**config.mk**
```make
export PLATFORM = ihp-sg13g2
export DESIGN_NAME = aes_cbc_chain_ctrl
export DESIGN_NICKNAME = d
export VERILOG_FILES = /design/src/rtl/aes_cbc_chain_ctrl.sv
export SDC_FILE = /design/constraint.sdc
export NUM_CORES = 1
export LEC_CHECK = 0
export BUFFER_PORTS_ARGS = -buffer_cell sg13g2_buf_2
export CAP_MARGIN = 20
export CORE_MARGIN = 17
export CORE_UTILIZATION = 56
export CTS_CLUSTER_SIZE = 8
export DETAILED_ROUTE_END_ITERATION = 8
export PLACE_DENSITY = 0.9
export SLEW_MARGIN = 20
export SYNTH_ARGS = -nofsm -noshare
export SYNTH_HDL_FRONTEND = slang
export SYNTH_SLANG_ARGS = --single-unit
```
**constraint.sdc**
```tcl
create_clock -name clk_i -period 1.36 [get_ports clk_i]
set_clock_uncertainty 0.05 [all_clocks]
set_input_delay 0 -clock clk_i [delete_from_list [all_inputs] [get_ports clk_i]]
set_output_delay 0 -clock clk_i [all_outputs]
set_load 0.01 [all_outputs]
```
**src/rtl/aes_cbc_chain_ctrl.sv**
```systemverilog
// aes_cbc_chain_ctrl: CBC chaining wrapper around an AES core.
// Accepts one 128-bit block at a time. On encrypt it XORs the block with the
// chaining value before sending it to the core. On decrypt it XORs the core
// result with the chaining value. It also keeps a processed-block counter.
// Optional feature: `define AES_CBC_CHAIN_CTRL_ECB_EN adds the ecb_i port.
// When the latched ecb_i is 1, the block bypasses chaining entirely.
//
// Handshakes: every interface transfers when valid and ready (or ack) are
// both high on a rising clock edge. Once raised, a valid stays high and its
// data/op stay stable until that transfer. res_ack_o is the exception: it is
// combinational and mirrors res_valid_i while the block waits in WAIT.
module aes_cbc_chain_ctrl #(
    parameter int unsigned CntWidth = 16,
    parameter logic [1:0]  OpFwd    = 2'b01,
    parameter logic [1:0]  OpInv    = 2'b10
) (
    input  logic                clk_i,
    input  logic                rst_ni,
    input  logic                iv_we_i,
    input  logic [127:0]        iv_i,
    input  logic                clear_i,
    input  logic                dec_i,
`ifdef AES_CBC_CHAIN_CTRL_ECB_EN
    input  logic                ecb_i,
`endif
    input  logic                in_valid_i,
    output logic                in_ready_o,
    input  logic [127:0]        in_data_i,
    output logic                crypt_valid_o,
    input  logic                crypt_ack_i,
    output logic [127:0]        crypt_data_o,
    output logic [1:0]          crypt_op_o,
    input  logic                res_valid_i,
    output logic                res_ack_o,
    input  logic [127:0]        res_data_i,
    output logic                out_valid_o,
    input  logic                out_ready_i,
    output logic [127:0]        out_data_o,
    output logic                busy_o,
    output logic [CntWidth-1:0] blk_cnt_o
);

    typedef enum logic [1:0] {
        ST_IDLE = 2'd0,
        ST_REQ  = 2'd1,
        ST_WAIT = 2'd2,
        ST_OUT  = 2'd3
    } state_e;

    state_e              state_q, state_d;
    logic [127:0]        chain_q, chain_d;
    logic [127:0]        held_q, held_d;
    logic [127:0]        crypt_data_q, crypt_data_d;
    logic [127:0]        out_data_q, out_data_d;
    logic [1:0]          crypt_op_q, crypt_op_d;
    logic                dec_q, dec_d;
    logic                ecb_q, ecb_d;
    logic                in_ready_q, in_ready_d;
    logic                crypt_valid_q, crypt_valid_d;
    logic                out_valid_q, out_valid_d;
    logic [CntWidth-1:0] cnt_q, cnt_d;
    logic [127:0]        chain_upd;
    logic                ecb_in;

`ifdef AES_CBC_CHAIN_CTRL_ECB_EN
    assign ecb_in = ecb_i;
`else
    assign ecb_in = 1'b0;
`endif

    // Next-state logic: chaining register updates, block capture, core and output sequencing
    always_comb begin
        state_d       = state_q;
        chain_d       = chain_q;
        held_d        = held_q;
        crypt_data_d  = crypt_data_q;
        out_data_d    = out_data_q;
        crypt_op_d    = crypt_op_q;
        dec_d         = dec_q;
        ecb_d         = ecb_q;
        cnt_d         = cnt_q;
        chain_upd     = chain_q;
        unique case (state_q)
            ST_IDLE: begin
                // A block accepted in the same cycle sees the IV/clear update
                if (clear_i) begin
                    chain_upd = '0;
                    cnt_d     = '0;
                end else if (iv_we_i) begin
                    chain_upd = iv_i;
                end
                chain_d = chain_upd;
                if (in_valid_i && in_ready_q) begin
                    dec_d        = dec_i;
                    ecb_d        = ecb_in;
                    held_d       = in_data_i;
                    crypt_data_d = (dec_i || ecb_in) ? in_data_i : (in_data_i ^ chain_upd);
                    crypt_op_d   = dec_i ? OpInv : OpFwd;
                    state_d      = ST_REQ;
                end
            end
            ST_REQ: begin
                if (crypt_ack_i) begin
                    state_d = ST_WAIT;
                end
            end
            ST_WAIT: begin
                if (res_valid_i) begin
                    if (ecb_q) begin
                        out_data_d = res_data_i;
                    end else if (dec_q) begin
                        out_data_d = res_data_i ^ chain_q;
                        chain_d    = held_q;
                    end else begin
                        out_data_d = res_data_i;
                        chain_d    = res_data_i;
                    end
                    state_d = ST_OUT;
                end
            end
            ST_OUT: begin
                if (out_ready_i) begin
                    cnt_d   = cnt_q + CntWidth'(1);
                    state_d = ST_IDLE;
                end
            end
            default: state_d = ST_IDLE;
        endcase
        in_ready_d    = (state_d == ST_IDLE);
        crypt_valid_d = (state_d == ST_REQ);
        out_valid_d   = (state_d == ST_OUT);
    end

    // State and registered outputs; reset discards any in-flight block
    always_ff @(posedge clk_i or negedge rst_ni) begin
        if (!rst_ni) begin
            state_q       <= ST_IDLE;
            chain_q       <= '0;
            held_q        <= '0;
            crypt_data_q  <= '0;
            out_data_q    <= '0;
            crypt_op_q    <= OpFwd;
            dec_q         <= 1'b0;
            ecb_q         <= 1'b0;
            in_ready_q    <= 1'b1;
            crypt_valid_q <= 1'b0;
            out_valid_q   <= 1'b0;
            cnt_q         <= '0;
        end else begin
            state_q       <= state_d;
            chain_q       <= chain_d;
            held_q        <= held_d;
            crypt_data_q  <= crypt_data_d;
            out_data_q    <= out_data_d;
            crypt_op_q    <= crypt_op_d;
            dec_q         <= dec_d;
            ecb_q         <= ecb_d;
            in_ready_q    <= in_ready_d;
            crypt_valid_q <= crypt_valid_d;
            out_valid_q   <= out_valid_d;
            cnt_q         <= cnt_d;
        end
    end

    assign in_ready_o    = in_ready_q;
    assign crypt_valid_o = crypt_valid_q;
    assign crypt_data_o  = crypt_data_q;
    assign crypt_op_o    = crypt_op_q;
    assign res_ack_o     = (state_q == ST_WAIT) && res_valid_i;
    assign out_valid_o   = out_valid_q;
    assign out_data_o    = out_data_q;
    assign busy_o        = (state_q != ST_IDLE);
    assign blk_cnt_o     = cnt_q;

endmodule

```
Yosys cells after proc, flatten, opt, wreduce, memory -nomap -nowiden. Cells that the tools add are included.

Register bits after elaboration: 536. Input port bits: 393. Logic and storage cells: 50. Output and inout bits: 279.

Mux-type cells: 17. Equal/unequal tests: 8. Reduce and logical (&&, ||, !) cells: 11. Bitwise operators: 2. $add $sub $neg: 1.

Operator list (count): 128-bit two-way mux (7); 128-bit one-hot mux with 2 select lines (1); 128-bit bitwise XOR (2); 16-bit two-way mux (2); 16-bit one-hot mux with 2 select lines (1); 16-bit by 1-bit adder with 16-bit output (second input constant) (1); 2-bit two-way mux (5); 2-bit one-hot mux with 4 select lines (1); 2-bit equality test (second input constant) (3); 2-bit != test (second input constant) (3); 2-bit AND reduction (3); 2-bit nonzero test (3); 2-bit by 1-bit equality test with 1-bit output (second input constant) (2); 2-bit zero test (2); 3-bit AND reduction (1); 1-bit logical AND (2).

Longest topological paths before layout. Gate-level depths: netlist of the first run.

Word-level depth: 5. Mapped depth: 9. Gate-level depth less buffers: 4.

Worst setup path before layout of the first run. OpenSTA, ideal clock, no wires.

Path type: reg-to-reg. From: register cnt_q[2] (netlist: blk_cnt_o[2]). To: register cnt_q[14] (netlist: blk_cnt_o[14]). Path buffers: 3. Path slack: 192 ps. Data arrival time: 1000 ps. Stages on the path, launching flop included: 8. Setup time: 118 ps. Path through: dfrbpq_1 buf_8 nand3_1 buf_2 nor4_2 buf_8 nand4_1 mux2_1.

Cells in the longest elaborated chain, start to end: 3.

RTL lines: from (decl) (RTL line 61) `logic [CntWidth-1:0] cnt_q, cnt_d;`; from (signal assigned) (RTL line 161) `cnt_q <= cnt_d;`; 16-bit by 1-bit adder with 16-bit output (RTL line 123) `cnt_d = cnt_q + CntWidth'(1);`; 16-bit two-way mux (RTL line 122) `if (out_ready_i) begin`; 16-bit one-hot mux with 2 select lines (RTL line 83) `unique case (state_q)`.

Every way passes these cells. The select of a mux whose other input is x is not followed. A chain may end at the register's enable or synchronous reset.

Final worst setup path of the first run.
From: register state_q[1]. To: register chain_q[97].

Cells in the longest elaborated chain, start to end: 3. Elaborated cells on any way between the ends: 6.

RTL lines: from (decl) (RTL line 50) `state_e state_q, state_d;`; from (signal assigned) (RTL line 150) `state_q <= state_d;`; 2-bit equality test or 2-bit zero test (tied branches) (RTL line 83); 2-bit != test (no line) or 2-bit nonzero test (tied branches); 2-bit AND reduction (no line); to (signal assigned) (RTL line 151) `chain_q <= chain_d;`; to (decl) (RTL line 51) `logic [127:0] chain_q, chain_d;`.

Parallel ways exist; a longest one is shown, timed or not.

==> results_dict.tcl, run 1 <==
set metrics [dict create \
    io_pins 672 \
    yosysSeqAreaShare_pct 50.8 \
    max_stage_delay_ps 190 \
    yosys_warnings 1 \
    startpoint_type "register" \
    path_cells "nor2b_2, buf_1, buf_4, buf_2, buf_1, a21oi_1, a21oi_1, mux2_1" \
    worst_slack_ps -42.6 \
    crit_fanout 8 \
    die_w_um 337 \
    synth_flop_cell "dfrbpq_1" \
    cp.arrival_ps 1570 \
    ir_worst_vdd_uv 20500 \
    cts_root_buf "buf_16" \
    cp-end-kind "register" \
    synth.top_cells.by_area "dfrbpq_1 51%, mux2_1 18%, a21oi_1 6.8%" \
    drive_gt1_share_pct 24.8 \
    setup_viol 6 \
    diodes 0 \
    powerDensity_nw_per_um2 1090 \
    drc 0 \
    gp_congestion 0.629 \
    hold_class "in2reg" \
    p_leak_nw 2110 \
    period_needed_ps 1400 \
    status "finished with violations" \
    fin_area_um2 69900 \
    ys_ff_latch 535 \
    yosysTopAreaCell "dfrbpq_1" \
    grt_pass1_vias 28642 \
    fin_util_pct 77.3 \
    crit_type "reg2reg" \
    synth_top_area_share_pct 50.8 \
    cp_slowest_cell "dfrbpq_2" \
    core_um2 90400 \
    regArea_um2 26200 \
    relSlewSlack_pct 88.8 \
    hold_ws_ps 46.6 \
    area_growth_pct 35.7 \
    path_clk_slew_ps 30 \
    finalCritPeriodShare_pct 103 \
    layout_common_cells "793 x buf_2, 532 x dfrbpq_1, 522 x mux2_1" \
    metal3_length_mm 70.2 \
    via_per_inst 7.73 \
    cts_tree "built" \
    cts.htree.levels 4 \
    multi_input_comb_area_um2 22800 \
    cap_violations 0 \
    final_common_cell "buf_2" \
    wirelength_mm 188 \
    tightest_slew_ps 282 \
    grt_use_total_pct 19.9 \
    start_util_pct 57.0 \
    rsz0062_at_grt "yes" \
    drtAntennaViolNets 0 \
    cts.sinks 535 \
    metal2_length_mm 85.8 \
    antenna_found_initial 0 \
    maxClockFrequency_mhz 713 \
    num_rows 79 \
    nWellTaps 0 \
    grt_overflow 0 \
    grt_max_degree 17 \
    clockBufferDepth 3 \
    first_pass_iters 5 \
    drt_iter0_drc 3808 \
    finalNonFillerCells 4010 \
    drv_slew 0 \
    dp.cells 3575 \
    wl_metal4_mm 29.9 \
    fillers 2738 \
    synthCells 2643 \
    syn_nets 3036 \
    dpl_cell_area_um2 59800 \
    syn-mean-instance-area_um2 19.5 \
    fanout_violations 1 \
    yosys.cell_types.count 28 \
    grt_pass1_wl_mm 254 \
    cts_buffers 84 \
    hpwl_mm 104 \
    num_vias 31006 \
    hold_viol_final 0 \
    dieHeight_um 337 \
    nNetsFinal 4391 \
    violations "fanout limit, setup timing" \
    insertion_delay_ps 330 \
    port_buffers 671 \
    syn_area_um2 51500 \
    fp.dieArea_um2 114000 \
    wl_per_cell_um 46.8 \
    cp.required_ps 1530 \
]
-- metal layers --
metal / global-route usage (%) / vias to the layer above / share of wire (%)
Metal5: 0.361 / - / 0.90
Metal2: 50.5 / 15061 / 46
Metal3: 26.4 / 3536 / 37
Metal1: - / 12252 / -
Metal4: 5.11 / 157 / 16
-- critical path: cells and delay by family, from the launching register on --
family | cells | cell delay (ps)
compound gates | 2 | 220
buf+inv | 4 | 550
flops | 1 | 190
mux | 1 | 140
simple gates | 1 | 130
-- where the power goes --
part / internal (mW) / switching [mW]
clock: 10.4 / 5.59
sequential: 31.7 / 4.18
combinational: 11.3 / 13.1
total: 53.4 / 22.9
-- through the flow --
stage / setup WS, ps / power, mW / setup TNS [ps]
3_5_place_dp: -23.5 / 55.3 / -122
5_1_grt: -68.2 / 78.0 / -824
4_1_cts: 6.59 / 72.0 / 0
3_3_place_gp: 99.1 / 54.3 / 0
2_1_floorplan: 192 / 46.9 / 0
6_report: -42.6 / 76.3 / -109
-- kinds of logic after synthesis --
family,count (synthesis),share of synthesized area (%)
AND/OR/NAND/NOR,570,9.12
flip-flops,535,50.8
AO/OA/AOI/OAI,523,9.23
multiplexers,522,18.4
XOR/XNOR,260,7.32
buffers and inverters,233,5.10
-- cell type report --
type	instances	area share (%)
inverters	14	0.119
clock buffers	97	6.29
flip-flops and latches	535	37.5
clock inverters	1	0.00778
repair buffers	1488	23.6
multi-input cells	1875	32.5
-- path summary, 6_finish.rpt --
kind / depth (start not counted) / start / slack, ps / endpoint
max: 8 / state_q[1] / -40 / chain_q[97]
min: 5 / iv_i[54] / 50 / chain_q[54]
max reg2reg: 8 / state_q[1] / -40 / chain_q[97]
min reg2reg: 2 / crypt_op_o[0] / 230 / crypt_op_o[0]
max in group asynchronous: 5 / rst_ni / 280 / held_q[63]
min in group asynchronous: 4 / rst_ni / 410 / held_q[6]
-- synth_stat cells, types with 15 or more instances --
cell,n
a21oi_1,388
buf_1,26
buf_2,112
buf_4,62
buf_8,19
dfrbpq_1,535
mux2_1,522
nand2_1,264
nand3_1,134
nor2_1,15
nor2b_1,134
o21ai_1,132
xnor2_1,131
xor2_1,129
-- state kept, by name, summed over array words and instances (netlist names) --
name	flops
out_data_o	128
crypt_data_o	128
crypt_op_o	2
out_valid_o	1
in_ready_o	1
chain_q	128
held_q	128
blk_cnt_o	16
crypt_valid_o	1
state_q	2
-- timing repair --
item                                    4_1_cts  5_1_grt
hold endpoints to repair                    506       13
pin swaps                                     0        6
gates resized for setup                       7       51
endpoints found under the setup margin       11      126
hold buffers                                314       12
setup buffers                                 2        9
No activity file was read; power rests on OpenSTA's default activity.
==> run 2: changes to the inputs <==
==> constraint.sdc (replaced) <==
create_clock -name clk_i -period 1.4 [get_ports clk_i]
set_clock_uncertainty 0.05 [all_clocks]
set_input_delay 0 -clock clk_i [delete_from_list [all_inputs] [get_ports clk_i]]
set_output_delay 0 -clock clk_i [all_outputs]
set_load 0.01 [all_outputs]
==> run 2 against run 1 <==
The run still ends with fanout limit, setup timing unresolved. Worst setup slack lost 110 ps. Register-to-register slack lost 90 ps. Global-route usage grew 0.55 points. Via count grew 5.8%. Critical endpoint is now crypt_data_o[10]. First-iteration DRC count grew 28%. Design area grew 1.3%. Clock-buffer cell count is the same. Non-clock buffer count grew 59. Flip-flop and latch count is the same. Sequential share of layout area shrank 0.50 points. Hold slack gained 3.1 ps.
==> results_dict.tcl, run 2 (synthesized netlist as in run 1, its figures left out) <==
set metrics [dict create \
    status "finished with violations" \
    violations "fanout limit, setup timing" \
    crit_path_frequent_cell "buf_2" \
    period_needed_ps 1560 \
    powerDensity_nw_per_um2 1070 \
    cp.arrival_ps 1720 \
    setup_viol 27 \
    die_w_um 337 \
    cp-end-kind "register" \
    cap_violations 0 \
    hold_viol_final 0 \
    num_vias 32796 \
    nNetsFinal 4450 \
    wl_per_cell_um 50.4 \
    area_growth_pct 37.5 \
    cts.sinks 535 \
    finalCritPeriodShare_pct 111 \
    start_util_pct 57.0 \
    cp.required_ps 1560 \
    dieHeight_um 337 \
    crit_fanout 8 \
    crit_type "in2reg" \
    maxClockFrequency_mhz 642 \
    grt_use_total_pct 20.4 \
    diodes 0 \
    drtAntennaViolNets 0 \
    final_common_cell "buf_2" \
    drt_iter0_drc 4866 \
    core_um2 90400 \
    cts_buffers 84 \
    port_buffers 671 \
    drv_slew 0 \
    rsz0062_at_grt "yes" \
    drive_gt1_share_pct 25.1 \
    p_leak_nw 2090 \
    cts_root_buf "buf_16" \
    path_cells "dlygate4sd3_1, buf_2, inv_2, buf_8, buf_2, buf_2, buf_1, buf_1, nand3_1, xnor2_1, mux2_1" \
    fin_tns_setup_ps -1410 \
    fin_util_pct 78.4 \
    grt_pass1_vias 28990 \
    grt_overflow 0 \
    cts_tree "built" \
    fanout_violations 1 \
    layout_common_cells "797 x buf_2, 531 x dfrbpq_1, 520 x mux2_1" \
    via_per_inst 8.06 \
    insertion_delay_ps 340 \
    first_pass_iters 5 \
    io_pins 672 \
    path_clk_slew_ps 30 \
    max_stage_delay_ps 400 \
    cp_slowest_cell "dlygate4sd3_1" \
    wirelength_mm 205 \
    relSlewSlack_pct 86.8 \
    drc 0 \
    nWellTaps 0 \
    antenna_found_initial 0 \
    grt_max_degree 17 \
    clockBufferDepth 3 \
    tightest_slew_ps 331 \
    num_rows 79 \
    worst_slack_ps -157 \
    startpoint_type "primary input" \
    cts.htree.levels 4 \
    fp.dieArea_um2 114000 \
    p_total_mw 75.5 \
    ir_worst_vdd_uv 16300 \
    hpwl_mm 104 \
    grt_pass1_wl_mm 260 \
    gp_congestion 0.639 \
    dp_slack_ps -38.1 \
    hold_class "in2reg" \
]
==> run 2: changes by cell type in the layout (fill, tap and decap cells not counted), sizes merged <==
cell         change
buf             +14
dlygate4sd3     +45
==> run 2: metrics by stage <==
step	std cells	area, um2	hold slack (ps)
global route	4069	70900	-7.55
CTS	4016	69700	1.41
global placement	3584	59900	156
finish	4069	70900	49.7
floorplan	2643	51500	47.0
detailed placement	3590	59900	158
==> run 2: where the power goes <==
| group | internal (mW) | switching [mW] | total [mW] |
|---|---|---|---|
| sequential | 30.8 | 4.34 | 35.1 |
| combinational | 11.1 | 13.6 | 24.7 |
| clock | 10.1 | 5.56 | 15.6 |
| total | 52.0 | 23.5 | 75.5 |
==> run 2: timing repair <==
| item | 4_1_cts | 5_1_grt |
|---|---|---|
| hold buffers | 327 | 44 |
| gates resized for setup | 5 | 101 |
| pin swaps | 1 | 16 |
| hold endpoints to repair | 508 | 81 |
| setup endpoints to repair | 11 | 291 |
| setup buffers | 1 | 12 |
==> run 2: critical path: cells and delay by family <==
family | cells | cell delay (ps)
buffers and inverters | 8 | 1270
AND/OR/NAND/NOR | 1 | 120
XOR/XNOR | 1 | 160
multiplexers | 1 | 170
==> run 2: cell type report <==
type	instances	area [um2]
flip-flops and latches	535	26200
multi-input cells	1875	22800
fillers	2592	19600
repair buffers	1547	17400
clock buffers	97	4400
inverters	14	78.0
clock inverters	1	5.44
==> run 2: worst paths after layout <==
check / endpoint / depth (start not counted) / slack (ps) / startpoint
min in group asynchronous: chain_q[111] / 3 / 500 / rst_ni
max in group asynchronous: held_q[82] / 6 / 220 / rst_ni
max: crypt_data_o[10] / 11 / -160 / clear_i
max reg2reg: blk_cnt_o[10] / 6 / -130 / blk_cnt_o[9]
min reg2reg: out_data_o[10] / 2 / 240 / out_data_o[10]
min: chain_q[21] / 5 / 50 / iv_i[21]
==> run 2: layer usage <==
layer	wire, um	track usage (%)
Metal2	87500	51.3
Metal3	74000	27.1
Metal4	41600	6.26
Metal5	2060	0.136
==> run 3: changes to the inputs <==
--- a/config.mk
+++ b/config.mk
@@ -9,9 +9,8 @@
 export CAP_MARGIN = 20
 export CORE_MARGIN = 17
 export CORE_UTILIZATION = 56
-export CTS_CLUSTER_SIZE = 8
 export DETAILED_ROUTE_END_ITERATION = 8
-export PLACE_DENSITY = 0.9
+export PLACE_DENSITY = 0.86
 export SLEW_MARGIN = 20
 export SYNTH_ARGS = -nofsm -noshare
 export SYNTH_HDL_FRONTEND = slang
==> run 3 against run 2 <==
The run still ends with fanout limit, setup timing unresolved. Flip-flop and latch count did not move. Hold slack barely moved. Clock power barely moved. Clock-buffer cell count did not move. Non-clock buffer count fell by 53. Critical path depth fell by 5. Combinational power fell by 6%. Routed wire length fell by 12%. Largest power group unchanged.
==> results_dict.tcl, run 3 (synthesized netlist as in run 1, its figures left out) <==
set metrics [dict create \
    first_pass_iters 5 \
    wl_per_cell_um 45.2 \
    dpl_cell_area_um2 59900 \
    p_total_mw 73.4 \
    nNetsFinal 4397 \
    drtAntennaViolNets 0 \
    hp-start "iv_i[5]" \
    io_pins 672 \
    swShare_pct 29.5 \
    cts_tree "built" \
    cts.htree.levels 4 \
    nWellTaps 0 \
    die_w_um 337 \
    finalCritPeriodShare_pct 102 \
    cts.sinks 535 \
    cp.arrival_ps 1560 \
    worst_slack_ps -24.4 \
    dp.cells 3586 \
    seqPwrFrac_pct 47.4 \
    crit_type "reg2reg" \
    power.internal_mw 51.7 \
    core_um2 90400 \
    tightest_slew_ps 398 \
    num_vias 30446 \
    fin_area_um2 69700 \
    drc 0 \
    violations "fanout limit, setup timing" \
    startpoint_type "register" \
    cp-end-kind "register" \
    hold_ws_ps 49.3 \
    insertion_delay_ps 350 \
    pwr-share-comb_pct 31.7 \
    powerDensity_nw_per_um2 1050 \
    finalNonFillerCells 4016 \
    layout_common_cells "760 x buf_2, 533 x dfrbpq_1, 522 x mux2_1" \
    num_rows 79 \
    rr_startpoint "state_q[0]" \
    dp_slack_ps -96.4 \
    via_per_inst 7.58 \
    maxClockFrequency_mhz 702 \
    start_util_pct 57.0 \
    cts_root_buf "buf_16" \
    critPathLaunch "state_q[0]" \
    drv_slew 0 \
    fp.dieArea_um2 114000 \
    grt_pass1_wl_mm 241 \
    setup_viol 1 \
    p_sw_mw 21.7 \
    drt_iter0_drc 3882 \
    hold_viol_final 0 \
    grt_overflow 0 \
    diodes 0 \
    relSlewSlack_pct 84.1 \
    crit_fanout 5 \
    period_needed_ps 1420 \
    fin_util_pct 77.1 \
    grt_use_total_pct 18.8 \
    gp_congestion 0.622 \
    port_buffers 671 \
    dieHeight_um 337 \
    drive_gt1_share_pct 23.8 \
    fin_tns_setup_ps -24.4 \
    ir_worst_vdd_uv 39600 \
    clockBufferDepth 3 \
    path_clk_slew_ps 30 \
    cap_violations 0 \
    final_common_cell "buf_2" \
    cp.required_ps 1540 \
    status "finished with violations" \
    hpwl_mm 104 \
    fanout_violations 1 \
    antenna_found_initial 0 \
    p_leak_nw 2110 \
    area_growth_pct 35.3 \
    grt_pass1_vias 27856 \
    grt_max_degree 17 \
    wirelength_mm 181 \
    cts_buffers 84 \
    pwr-share-clk_pct 21.0 \
    hold_class "in2reg" \
]
## run 3: cell count changes in the layout (fill, tap and decap cells not counted), moves of 4 or more
cell,before,now
dlygate4sd3_1,371,328
buf_1,275,315
buf_2,797,760
buf_8,58,44
a21oi_1,384,388
a21oi_2,4,0
## run 3: area by class of cell
| class | count | area, um2 |
|---|---|---|
| fill | 2794 | 20700 |
| clock inverter | 1 | 5.44 |
| timing repair buffer | 1494 | 16300 |
| multi-input combinational | 1875 | 22700 |
| sequential | 535 | 26200 |
| inverter | 14 | 78.0 |
| clock buffer | 97 | 4400 |
## run 3: what timing repair did
action | CTS | global route
gates cloned | 0 | 0
resized for setup | 5 | 17
setup buffers | 0 | 4
endpoints found under the hold margin | 505 | 15
hold buffers | 313 | 15
pin swaps | 0 | 3
setup endpoints to repair | 15 | 70
## run 3: power groups by stage
stage	sequential, mW	combinational (mW)	clock, mW
after floorplan	33.5	12.1	0
after global placement	33.8	19.0	0
after detailed placement	34.0	19.7	0
after CTS	33.9	20.7	14.9
after global routing	35.1	24.4	15.8
final	34.7	23.2	15.4
## run 3: path summary, 6_finish.rpt
path / endpoint / slack (ps) / cells after the start
min in group asynchronous: chain_q[27] / 100 / 2
worst max register to register: blk_cnt_o[8] / -20 / 6
worst min register to register: out_data_o[127] / 230 / 2
worst min-delay path: chain_q[5] / 50 / 5
worst max-delay path: blk_cnt_o[8] / -20 / 6
max in group asynchronous: crypt_data_o[72] / 660 / 4
## run 3: routing by layer
layer | track usage (%) | routed length, um
Metal5 | 0.0602 | 1050
Metal2 | 48.5 | 85000
Metal4 | 3.68 | 27400
Metal3 | 25.6 | 68100
## run 3: critical path, cell delays in order (launching register included)
cell and delay (ps):
dfrbpq_2 220, buf_2 140, nand3_1 160, buf_1 170
nor4_1 290, xnor2_1 130, nor2_1 120
